--- config.mk ---
export PLATFORM = ihp-sg13g2
export DESIGN_NAME = fetch_queue_ss_flat
export DESIGN_NICKNAME = d
export VERILOG_FILES = /design/src/rtl/fetch_queue_ss_if.sv /design/src/rtl/fetch_queue_ss.sv /design/src/flat_wrapper.sv
export SDC_FILE = /design/constraint.sdc
export NUM_CORES = 1
export LEC_CHECK = 0
export BUFFER_PORTS_ARGS = -buffer_cell sg13g2_buf_2
export CAP_MARGIN = 30
export CORE_MARGIN = 20
export CORE_UTILIZATION = 35
export CTS_CLUSTER_DIAMETER = 120
export CTS_CLUSTER_SIZE = 6
export DETAILED_ROUTE_END_ITERATION = 16
export HOLD_SLACK_MARGIN = 0.1
export SLEW_MARGIN = 20
export SYNTH_ARGS = -nofsm -noshare
export SYNTH_HDL_FRONTEND = slang
export SYNTH_SLANG_ARGS = --single-unit
--- constraint.sdc ---
create_clock -name clk -period 1.3 [get_ports clk]
set_clock_uncertainty 0.1 [all_clocks]
set_input_delay 0.065 -clock clk [delete_from_list [all_inputs] [get_ports clk]]
set_output_delay 0.065 -clock clk [all_outputs]
set_load 0.005 [all_outputs]
--- src/rtl/fetch_queue_ss_if.sv ---
// Fetch-stage bus: instruction memory port, decode handshake and head-pair outputs.
// master = fetch queue, slave = memory/decode/control side.
interface fetch_queue_ss_if #(
    parameter int DEPTH = 4
);
    localparam int CW = $clog2(DEPTH + 1);

    logic [31:0]   imem_addr;
    logic [63:0]   imem_data;
    logic          stall;
    logic          redirect;
    logic [31:0]   redirect_pc;
    logic [31:0]   InstrD1;
    logic [31:0]   InstrD2;
    logic          valid1;
    logic          valid2;
    logic [31:0]   pcD;
    logic [CW-1:0] count;

    modport master (
        output imem_addr, InstrD1, InstrD2, valid1, valid2, pcD, count,
        input  imem_data, stall, redirect, redirect_pc
    );

    modport slave (
        input  imem_addr, InstrD1, InstrD2, valid1, valid2, pcD, count,
        output imem_data, stall, redirect, redirect_pc
    );
endinterface

--- src/rtl/fetch_queue_ss.sv ---
// Dual-issue fetch stage: owns the fetch PC and buffers fetched
// instruction pairs in a small FIFO ahead of the two decode lanes.
module fetch_queue_ss #(
    parameter int          DEPTH    = 4,
    parameter logic [31:0] RESET_PC = 32'h0
) (
    input logic             clk,
    input logic             reset,
    fetch_queue_ss_if.master bus
);
    localparam int AW = $clog2(DEPTH);
    localparam int CW = $clog2(DEPTH + 1);

    typedef struct packed {
        logic [31:0] slot1;
        logic [31:0] slot0;
        logic [31:0] pairPc;
        logic        v1;
        logic        v0;
    } entry_t;

    entry_t        q [DEPTH];
    logic [AW-1:0] wrPtr;
    logic [AW-1:0] rdPtr;
    logic [CW-1:0] cnt;
    logic [31:0]   fpc;
    logic [31:0]   pairAddr;
    logic          full;
    logic          empty;
    logic          push;
    logic          pop;
    entry_t        head;

    assign pairAddr = fpc & ~32'h7;
    assign full     = (cnt == CW'(DEPTH));
    assign empty    = (cnt == '0);
    assign pop      = ~bus.stall & ~empty;
    // A full queue still accepts a pair when the head leaves this cycle.
    assign push     = ~bus.redirect & (~full | pop);

    always_ff @(posedge clk) begin
        if (reset) begin
            fpc   <= RESET_PC;
            wrPtr <= '0;
            rdPtr <= '0;
            cnt   <= '0;
        end else if (bus.redirect) begin
            fpc   <= bus.redirect_pc & ~32'h3;
            wrPtr <= '0;
            rdPtr <= '0;
            cnt   <= '0;
        end else begin
            if (push) begin
                wrPtr <= wrPtr + 1'b1;
                fpc   <= pairAddr + 32'd8;
            end
            if (pop) begin
                rdPtr <= rdPtr + 1'b1;
            end
            cnt <= cnt + CW'(push) - CW'(pop);
        end
    end

    // Storage needs no reset: nothing is visible until count says so.
    always_ff @(posedge clk) begin
        if (!reset && push) begin
            q[wrPtr] <= '{
                slot1:  bus.imem_data[63:32],
                slot0:  bus.imem_data[31:0],
                pairPc: pairAddr,
                v1:     1'b1,
                v0:     ~fpc[2]
            };
        end
    end

    assign head = q[rdPtr];

    assign bus.imem_addr = pairAddr;
    assign bus.count     = cnt;
    assign bus.valid1    = ~empty & head.v0;
    assign bus.valid2    = ~empty & head.v1;
    assign bus.InstrD1   = (~empty & head.v0) ? head.slot0 : 32'h0;
    assign bus.InstrD2   = (~empty & head.v1) ? head.slot1 : 32'h0;
    assign bus.pcD       = empty ? 32'h0 : head.pairPc;
endmodule
--- src/flat_wrapper.sv ---
// flat-port wrapper written by rule: the top's interface ports become plain ports
module fetch_queue_ss_flat 
#(
    parameter int          DEPTH    = 4,
    parameter logic [31:0] RESET_PC = 32'h0
)
  (clk, reset, bus_imem_addr, bus_InstrD1, bus_InstrD2, bus_valid1, bus_valid2, bus_pcD, bus_count, bus_imem_data, bus_stall, bus_redirect, bus_redirect_pc);
  fetch_queue_ss_if #(.DEPTH(DEPTH)) bus_i ();
  input logic clk;
  input logic reset;
  output wire logic [$bits(bus_i.imem_addr)-1:0] bus_imem_addr;
  output wire logic [$bits(bus_i.InstrD1)-1:0] bus_InstrD1;
  output wire logic [$bits(bus_i.InstrD2)-1:0] bus_InstrD2;
  output wire logic [$bits(bus_i.valid1)-1:0] bus_valid1;
  output wire logic [$bits(bus_i.valid2)-1:0] bus_valid2;
  output wire logic [$bits(bus_i.pcD)-1:0] bus_pcD;
  output wire logic [$bits(bus_i.count)-1:0] bus_count;
  input wire logic [$bits(bus_i.imem_data)-1:0] bus_imem_data;
  input wire logic [$bits(bus_i.stall)-1:0] bus_stall;
  input wire logic [$bits(bus_i.redirect)-1:0] bus_redirect;
  input wire logic [$bits(bus_i.redirect_pc)-1:0] bus_redirect_pc;
  assign bus_imem_addr = bus_i.imem_addr;
  assign bus_InstrD1 = bus_i.InstrD1;
  assign bus_InstrD2 = bus_i.InstrD2;
  assign bus_valid1 = bus_i.valid1;
  assign bus_valid2 = bus_i.valid2;
  assign bus_pcD = bus_i.pcD;
  assign bus_count = bus_i.count;
  assign bus_i.imem_data = bus_imem_data;
  assign bus_i.stall = bus_stall;
  assign bus_i.redirect = bus_redirect;
  assign bus_i.redirect_pc = bus_redirect_pc;
  fetch_queue_ss #(.DEPTH(DEPTH), .RESET_PC(RESET_PC)) u_core (.clk(clk), .reset(reset), .bus(bus_i));
endmodule
--- ihp-sg13g2_excerpts/config.mk ---
# From ihp-sg13g2/config.mk (excerpt)
# The design's config.mk overrides what is set with ?=.
export DONT_USE_CELLS += \
sg13g2_lgcp_1 \
sg13g2_sighold \
sg13g2_slgcp_1 \
sg13g2_dfrbp_2
export MIN_ROUTING_LAYER    ?= Metal2
export MAX_ROUTING_LAYER    ?= Metal5
--- ihp-sg13g2_excerpts/tech.lef ---
# From ihp-sg13g2/lef/sg13g2_tech.lef (excerpt)
LAYER Metal2
  TYPE ROUTING ;
  DIRECTION VERTICAL ;
  PITCH 0.48 ;
  WIDTH 0.20 ;
END Metal2
LAYER Metal3
  TYPE ROUTING ;
  DIRECTION HORIZONTAL ;
  PITCH 0.42 ;
  WIDTH 0.20 ;
END Metal3
LAYER Metal4
  TYPE ROUTING ;
  DIRECTION VERTICAL ;
  PITCH 0.48 ;
  WIDTH 0.20 ;
END Metal4
LAYER Metal5
  TYPE ROUTING ;
  DIRECTION HORIZONTAL ;
  PITCH 0.42 ;
  WIDTH 0.20 ;
END Metal5
# From ihp-sg13g2/lef/sg13g2_stdcell.lef (excerpt)
SITE CoreSite
  CLASS CORE ;
  SIZE 0.48 BY 3.78 ;
END CoreSite
--- ihp-sg13g2_excerpts/setRC.tcl ---
# From ihp-sg13g2/setRC.tcl (excerpt)
# Resistance in kohm and capacitance in pF, per um of wire. Final timing uses extracted values instead.
set_layer_rc -layer Metal2 -resistance 2.53519E-03 -capacitance 1.69121E-04
set_layer_rc -layer Metal3 -resistance 1.54329E-03 -capacitance 1.82832E-04
set_layer_rc -layer Metal4 -resistance 6.31424E-04 -capacitance 1.66454E-04
set_layer_rc -layer Metal5 -resistance 6.84051E-04 -capacitance 8.57431E-05
set_wire_rc -signal -resistance 2.07259E-03 -capacitance 1.73072E-04
set_wire_rc -clock -resistance 2.48603E-03 -capacitance 1.44812E-04
--- ihp-sg13g2_excerpts/cells.lib ---
/* Excerpt of the cell library that the flow read, with its values unchanged. It holds, for a
   selection of cell families, the type with the most total area after synthesis. It also covers
   part of the worst setup path after synthesis. Some of that path's arcs have their delay table,
   with only the index points near the path's slews and loads. Further tables are examples, with
   their first few index points only. Everything else is left out. */
/* ihp-sg13g2/lib/sg13g2_stdcell_typ_1p20V_25C.lib */
library (sg13g2_stdcell_typ_1p20V_25C) {
  delay_model : table_lookup;
  capacitive_load_unit (1,pf);
  leakage_power_unit : "1pW";
  time_unit : "1ns";
  voltage_unit : "1V";
  input_threshold_pct_fall : 50;
  input_threshold_pct_rise : 50;
  nom_temperature : 25;
  nom_voltage : 1.2;
  output_threshold_pct_fall : 50;
  output_threshold_pct_rise : 50;
  slew_lower_threshold_pct_fall : 20;
  slew_lower_threshold_pct_rise : 20;
  slew_upper_threshold_pct_fall : 80;
  slew_upper_threshold_pct_rise : 80;
  operating_conditions (sg13g2_stdcell_typ_1p20V_25C) {
    process : 1;
    temperature : 25;
    voltage : 1.2;
  }
  power_lut_template (POWER_7x7ds1) {
    variable_1 : input_transition_time;
    variable_2 : total_output_net_capacitance;
  }
  lu_table_template (TIMING_DELAY_7x7ds1) {
    variable_1 : input_net_transition;
    variable_2 : total_output_net_capacitance;
  }
  power_lut_template (passive_POWER_7x1ds1) {
    variable_1 : input_transition_time;
  }
  cell (sg13g2_and4_1) {
    area : 14.5152;
    pin (X) {
      direction : "output";
      function : "(A*B*C*D)";
      timing () {
        related_pin : "B";
        timing_sense : positive_unate;
        timing_type : combinational;
        cell_rise (TIMING_DELAY_7x7ds1) {
          index_1 ("0.0186, 0.0966");
          index_2 ("0.001, 0.0234");
          values ( \
            "0.127583, 0.210797", \
            "0.157046, 0.240545" \
          );
        }
      }
    }
    pin (A) {
      direction : "input";
      capacitance : 0.00236977;
    }
    pin (B) {
      direction : "input";
      capacitance : 0.00249579;
    }
    pin (C) {
      direction : "input";
      capacitance : 0.00249119;
    }
    pin (D) {
      direction : "input";
      capacitance : 0.00249915;
    }
  }
  cell (sg13g2_buf_16) {
    area : 45.36;
    pin (X) {
      direction : "output";
      function : "A";
      timing () {
        related_pin : "A";
        timing_sense : positive_unate;
        timing_type : combinational;
        cell_rise (TIMING_DELAY_7x7ds1) {
          index_1 ("0.0186, 0.0966, 0.174");
          index_2 ("0.001, 0.3744, 0.624");
          values ( \
            "0.0559696, 0.129942, 0.174003", \
            "0.09361, 0.168776, 0.212744", \
            "0.118026, 0.195208, 0.238981" \
          );
        }
      }
    }
    pin (A) {
      direction : "input";
      capacitance : 0.0170499;
    }
  }
  cell (sg13g2_buf_4) {
    area : 14.5152;
    pin (X) {
      direction : "output";
      function : "A";
      timing () {
        related_pin : "A";
        timing_sense : positive_unate;
        timing_type : combinational;
        cell_fall (TIMING_DELAY_7x7ds1) {
          index_1 ("0.0186, 0.0966");
          index_2 ("0.001, 0.0936");
          values ( \
            "0.0624446, 0.126646", \
            "0.0998451, 0.165055" \
          );
        }
      }
    }
    pin (A) {
      direction : "input";
      capacitance : 0.00370215;
    }
  }
  cell (sg13g2_dfrbpq_1) {
    area : 48.9888;
    cell_leakage_power : 510.516;
    pin (Q) {
      direction : "output";
      function : "IQ";
      timing () {
        related_pin : "CLK";
        timing_sense : non_unate;
        timing_type : rising_edge;
        cell_rise (TIMING_DELAY_7x7ds1) {
          index_1 ("0.0186, 0.0966, 0.174");
          index_2 ("0.001, 0.0234");
          values ( \
            "0.156312, 0.221556", \
            "0.193883, 0.259702", \
            "0.219552, 0.28525" \
          );
        }
      }
    }
    pin (CLK) {
      direction : "input";
      capacitance : 0.00276968;
      internal_power () {
        rise_power (passive_POWER_7x1ds1) {
          index_1 ("0.0186, 0.0966");
          values ( \
            "0.0110468, 0.0106605" \
          );
        }
      }
    }
    pin (D) {
      direction : "input";
      capacitance : 0.00141962;
    }
    pin (RESET_B) {
      direction : "input";
      capacitance : 0.00508666;
    }
    ff (IQ,IQN) {
      clear : "RESET_B'";
      clocked_on : "CLK";
      next_state : "D";
    }
  }
  cell (sg13g2_mux2_1) {
    area : 18.144;
    cell_leakage_power : 246.339;
    pin (X) {
      direction : "output";
      function : "(!S*A0)+(S*A1)";
      internal_power () {
        related_pin : "S";
        rise_power (POWER_7x7ds1) {
          index_1 ("0.0186, 0.0966");
          index_2 ("0.001, 0.0234, 0.039");
          values ( \
            "0.00907677, 0.00945737, 0.00948487", \
            "0.00898543, 0.00934673, 0.00940513" \
          );
        }
      }
    }
    pin (A0) {
      direction : "input";
      capacitance : 0.00278055;
    }
    pin (A1) {
      direction : "input";
      capacitance : 0.00288461;
    }
    pin (S) {
      direction : "input";
      capacitance : 0.00505031;
    }
  }
  cell (sg13g2_nand3_1) {
    area : 9.072;
    pin (Y) {
      direction : "output";
      function : "!(A*B*C)";
      timing () {
        related_pin : "A";
        timing_sense : negative_unate;
        timing_type : combinational;
        cell_fall (TIMING_DELAY_7x7ds1) {
          index_1 ("0.0186, 0.0966, 0.174");
          index_2 ("0.001, 0.0234");
          values ( \
            "0.0439296, 0.180243", \
            "0.0694206, 0.217081", \
            "0.0856332, 0.252329" \
          );
        }
      }
    }
    pin (A) {
      direction : "input";
      capacitance : 0.00287977;
    }
    pin (B) {
      direction : "input";
      capacitance : 0.00300949;
    }
    pin (C) {
      direction : "input";
      capacitance : 0.00297917;
    }
  }
  cell (sg13g2_nor2b_1) {
    area : 9.072;
    cell_leakage_power : 130.258;
    pin (Y) {
      direction : "output";
      function : "!(A+!B_N)";
    }
    pin (A) {
      direction : "input";
      capacitance : 0.00292348;
    }
    pin (B_N) {
      direction : "input";
      capacitance : 0.00226593;
    }
  }
  cell (sg13g2_nor4_2) {
    area : 21.7728;
    pin (Y) {
      direction : "output";
      function : "!(A+B+C+D)";
      timing () {
        related_pin : "A";
        timing_sense : negative_unate;
        timing_type : combinational;
        cell_rise (TIMING_DELAY_7x7ds1) {
          index_1 ("0.0186, 0.0966");
          index_2 ("0.001, 0.0468, 0.078");
          values ( \
            "0.111204, 0.386114, 0.570494", \
            "0.13666, 0.41212, 0.597162" \
          );
        }
      }
    }
    pin (A) {
      direction : "input";
      capacitance : 0.00575888;
    }
    pin (B) {
      direction : "input";
      capacitance : 0.00571716;
    }
    pin (C) {
      direction : "input";
      capacitance : 0.00567206;
    }
    pin (D) {
      direction : "input";
      capacitance : 0.00553397;
    }
  }
  cell (sg13g2_or3_1) {
    area : 12.7008;
    pin (X) {
      direction : "output";
      function : "(A+B+C)";
      timing () {
        related_pin : "C";
        timing_sense : positive_unate;
        timing_type : combinational;
        cell_rise (TIMING_DELAY_7x7ds1) {
          index_1 ("0.174, 0.3294");
          index_2 ("0.001, 0.0234");
          values ( \
            "0.11542, 0.183625", \
            "0.147481, 0.219189" \
          );
        }
      }
    }
    pin (A) {
      direction : "input";
      capacitance : 0.00259423;
    }
    pin (B) {
      direction : "input";
      capacitance : 0.00252763;
    }
    pin (C) {
      direction : "input";
      capacitance : 0.00240308;
    }
  }
}
; ---- Cells and area after synthesis, for the excerpt's cell types
[synth_cells_by_type]
columns = lib_cell, n, total_area_um2
row1 = dfrbpq_1, 415, 20330.4
row2 = mux2_1, 369, 6695.1
row3 = nor2b_1, 94, 852.8
row4 = buf_4, 31, 450.0
row5 = and4_1, 7, 101.6
row6 = nand3_1, 11, 99.8
row7 = buf_16, 1, 45.4
row8 = nor4_2, 2, 43.5
row9 = or3_1, 2, 25.4
row10 = types not in the excerpt (29), 441, 7201.2
row11 = total, 1373, 35845.2

; ---- Slew, load and delay along the worst setup path after synthesis
; Ideal clock, no wire load.
[synth_path_start]
path_type = register to register
launch_clock_arrival_ns = 0.0000
[synth_path_arcs]
columns = lib_cell, pins, edge_in_out, input_slew_ns, fanout, load_cap_pF, arc_delay_ns
row1 = dfrbpq_1, CLK -> Q, rise -> rise, 0.0000, 2, 0.0196, 0.2015
row2 = buf_16, A -> X, rise -> rise, 0.0886, 8, 0.0260, 0.0948
row3 = nand3_1, A -> Y, rise -> fall, 0.0237, 1, 0.0036, 0.0612
row4 = buf_4, A -> X, fall -> fall, 0.0549, 4, 0.0163, 0.0905
row5 = or2_1, B -> X, fall -> fall, 0.0287, 1, 0.0036, 0.0975
row6 = buf_4, A -> X, fall -> fall, 0.0301, 5, 0.0184, 0.0801
row7 = nor4_2, A -> Y, fall -> rise, 0.0294, 5, 0.0161, 0.2052
row8 = or3_1, C -> X, rise -> rise, 0.1958, 1, 0.0025, 0.1246
row9 = and4_1, B -> X, rise -> rise, 0.0285, 1, 0.0014, 0.1329
[synth_path_end]
t_arrival_ns = 1.0883
required_time_ns = 1.0796
path_slack_ns = -0.0087

==> summary.txt <==
Run status
  • Outcome: finished, violations left
  • Violated checks: max-fanout violations, negative setup slack

Placed design
  • Number of placed cells counting well taps: 2076
  • Routability Congestion: 0.560
  • Detailed placement HPWL: 52500 µm
  • PortBufs: 224

Layout
  • Area Overhead vs Synth: 41.0%
  • Area taken by multi-input logic gates: 0.0136 mm²
  • Storage element area: 0.0203 mm²
  • Finished Layout Cells: 2337
  • Fill cells: 5188
  • N_diodes: 0
  • Share of layout cells above drive strength 1: 24.9%
  • Net count of the finished layout: 2427
  • Final Core Density: 50.4%

Critical path
  • R2r setup slk: -0.07 ns
  • CP Capture Type: primary output
  • Critical Path Source Type: flip-flop
  • CP peak stage delay: 0.21 ns
  • WS Path Type: flip-flop to primary output
  • Worst r2r src: u_core.bus.count[2]$_SDFF_PP0_
  • CP bufs+invs: 4
  • Reg2Reg Depth: 10
  • Critical path's slowest cell: dfrbpq_2
  • CP cell instances: buf_16 -> mux4_1 -> nand2_2 -> buf_8 -> buf_16 -> nor2b_1 -> buf_2
  • Worst-path fanout max: 8
  • Data arrival, critical path: 1.27 ns
  • Critical Path Most Common Cell: buf_16
  • Reg2reg end: u_core.q[3][50]$_DFFE_PP_
  • Worst Path Required: 1.13 ns
  • Crit path max-delay family: buffers and inverters

Detailed routing
  • Vias/cell: 5.48
  • DRT Pass-1 Iters: 4
  • Via count: 12800
  • WL final: 72400 µm
  • DR WL/cell: 31.0 µm
  • Post-route ant nets: 0
  • DRC: 0
  • Initial DRC Count: 438
  • Metal3 routed WL: 36300 µm
  • Wire length on Metal2: 35200 µm
  • Routed wl Metal4: 911 µm

STA
  • Final Hold Slack: 0.180 ns
  • RSZ-0062 raised after global routing: true
  • Worst slew margin: 90.9%
  • Worst Tran Pin Value: 0.227 ns
  • Min cycle time layout: 1.43 ns
  • Worst Slack Setup Final: -0.132 ns
  • Count of pins over their slew limit: 0
  • Setup TNS: -18.10 ns
  • Final worst-path cycle share: 110%
  • Max-fanout violation count: 1
  • Fin. Hold Viols: 0
  • Setup-failing EPs final: 368
  • Fmax: 698 MHz

Power
  • Max IR drop VDD: 14.3 mV
  • P per Cell Area: 787 mW/mm²
  • Leak: 3.61 µW

CTS
  • Clk pin slew, worst setup/hold paths: 0.02 ns
  • CTS tree: done
  • Clock Sinks: 415
  • Worst skew pair latency: 0.33 ns
  • CTS max path bufs: 3
  • Cts bufs inserted: 87
  • Root Driver: buf_16
  • H-tree levels: 4

Synthesis
  • Synth unique cells: 38
  • Synthesized area per cell: 26.1 µm²
  • Sequential area share after synthesis: 56.7%
  • Synth Flop Type: dfrbpq_1
  • Synth top area share: 56.7%
  • Largest area contributor in the netlist: dfrbpq_1
  • Synth warnings: 1
  • Area contributors post-synth: dfrbpq_1, mux2_1, mux4_1
  • Cell count after synthesis: 1373
  • Most frequent cell after synthesis: dfrbpq_1
  • Top cells by count, synth: dfrbpq_1, mux2_1, mux4_1, nor2b_1, buf_1
  • Number of synthesized register bits: 415
  • Mapped Area: 0.0358 mm²

Die
  • Chip Width: 360 µm
  • Initial Util: 35.7%
  • N_taps: 0
  • CORE AREA: 0.100 mm²
  • Rows: 83
  • Die H: 360 µm
  • # IOs: 233
  • Die area: 0.130 mm²

Global routing
  • Initial antenna violation count: 0
  • GRT Overall Usage: 7.22%
  • Vias in the first global route: 14500
  • Largest net degree at the start of global routing: 17
  • First-pass GRT wire length: 109000 µm
  • GRT overflow: 0

Worst hold path
  • Hold Startpoint: u_core.fpc[2]$_SDFFE_PP0P_
  • Worst min-delay path category: flip-flop to flip-flop
  • Hold Path End: u_core.q[3][0]$_DFFE_PP_
  • Hold depth: 1

Run
  • Max-Cap Viols: 0
==> per-layer routing <==
| metal | vias up | share of wire, % | track usage [%] |
|---|---|---|---|
| Metal1 | 6843 | - | - |
| Metal2 | 5813 | 49 | 15.9 |
| Metal3 | 145 | 50 | 13.2 |
| Metal4 | 2 | 1.3 | 0.0680 |
| Metal5 | - | 0.0028 | 0 |
==> worst max path at each step <==
stage | endpoint | cells after the start | startpoint | slack, ns
6_report | bus_InstrD1[18] | 7 | flip-flop | -0.13
5_1_grt | bus_InstrD1[31] | 7 | flip-flop | -0.26
4_1_cts | bus_InstrD1[8] | 7 | flip-flop | -0.20
3_5_place_dp | u_core.q[2][80]$_DFFE_PP_ | 9 | bus_redirect | -0.15
3_3_place_gp | u_core.q[2][80]$_DFFE_PP_ | 9 | bus_redirect | -0.18
2_1_floorplan | u_core.fpc[20]$_SDFFE_PP0P_ | 9 | u_core.fpc[5]$_SDFFE_PP0P_ | -0.002
==> repair_timing <==
action | 4_1_cts | 5_1_grt
hold buffers | 98 | 0
pin swaps | 12 | 5
resized for setup | 155 | 63
endpoints found under the hold margin | 294 | 0
setup endpoints to repair | 291 | 477
setup buffers | 45 | 23
==> cells by family after synthesis <==
family,count (synthesis),synth area share [%]
muxes,463,28.7
DFF,415,56.7
and+or+nand+nor,222,5.81
other,2,0.0405
AOI/OAI and AO/OA,65,1.69
xor gates and xnor gates,25,1.01
buffers and inverters,181,6.07
==> power by group <==
part	total, µW	switching, µW	internal, µW
sequential	20700	714	20000
combinational	3790	1240	2560
clock	15300	4490	10800
==> flip-flops by register name, summed over array words and instances, names as in the netlist, named ones only <==
name,flops
u_core.wrPtr,2
u_core.bus.count,3
u_core.fpc,30
u_core.rdPtr,2
u_core.q,376
==> per-stage QoR <==
stage                     setup WS, ns  total power (µW)  cell area (µm²)
final                           -0.132             39800            50500
after global routing            -0.260             41000            50500
after CTS                       -0.201             39900            49900
after detailed placement        -0.152             24000            42200
after global placement          -0.177             23900            42200
after floorplan               -0.00232             22900            38900
==> cell usage in the layout, fill, tap and decap left out, types with 7 or more instances in the layout <==
master and n:
mux2_1 369, buf_2 264, xor2_1 12, buf_1 113
tiehi 415, dfrbpq_1 409, buf_4 10, inv_1 13
dlygate4sd3_1 98, nand4_1 15, mux4_1 94, and4_1 7
nor2_1 17, nand3_1 11, nand2_1 25, xnor2_1 13
nor3_1 14, nor2b_2 56, nor2b_1 40, buf_16 147
buf_8 77, o21ai_1 33, a21oi_1 27
==> layout make-up <==
type | instances | area share, %
Sequential cell | 415 | 40.2
Multi-Input combinational cell | 775 | 26.9
Tie cell | 421 | 6.04
Timing Repair Buffer | 612 | 17.9
Clock buffer | 97 | 8.70
Clock inverter | 2 | 0.0323
Inverter | 15 | 0.179
(Power assumes the default switching activity.)
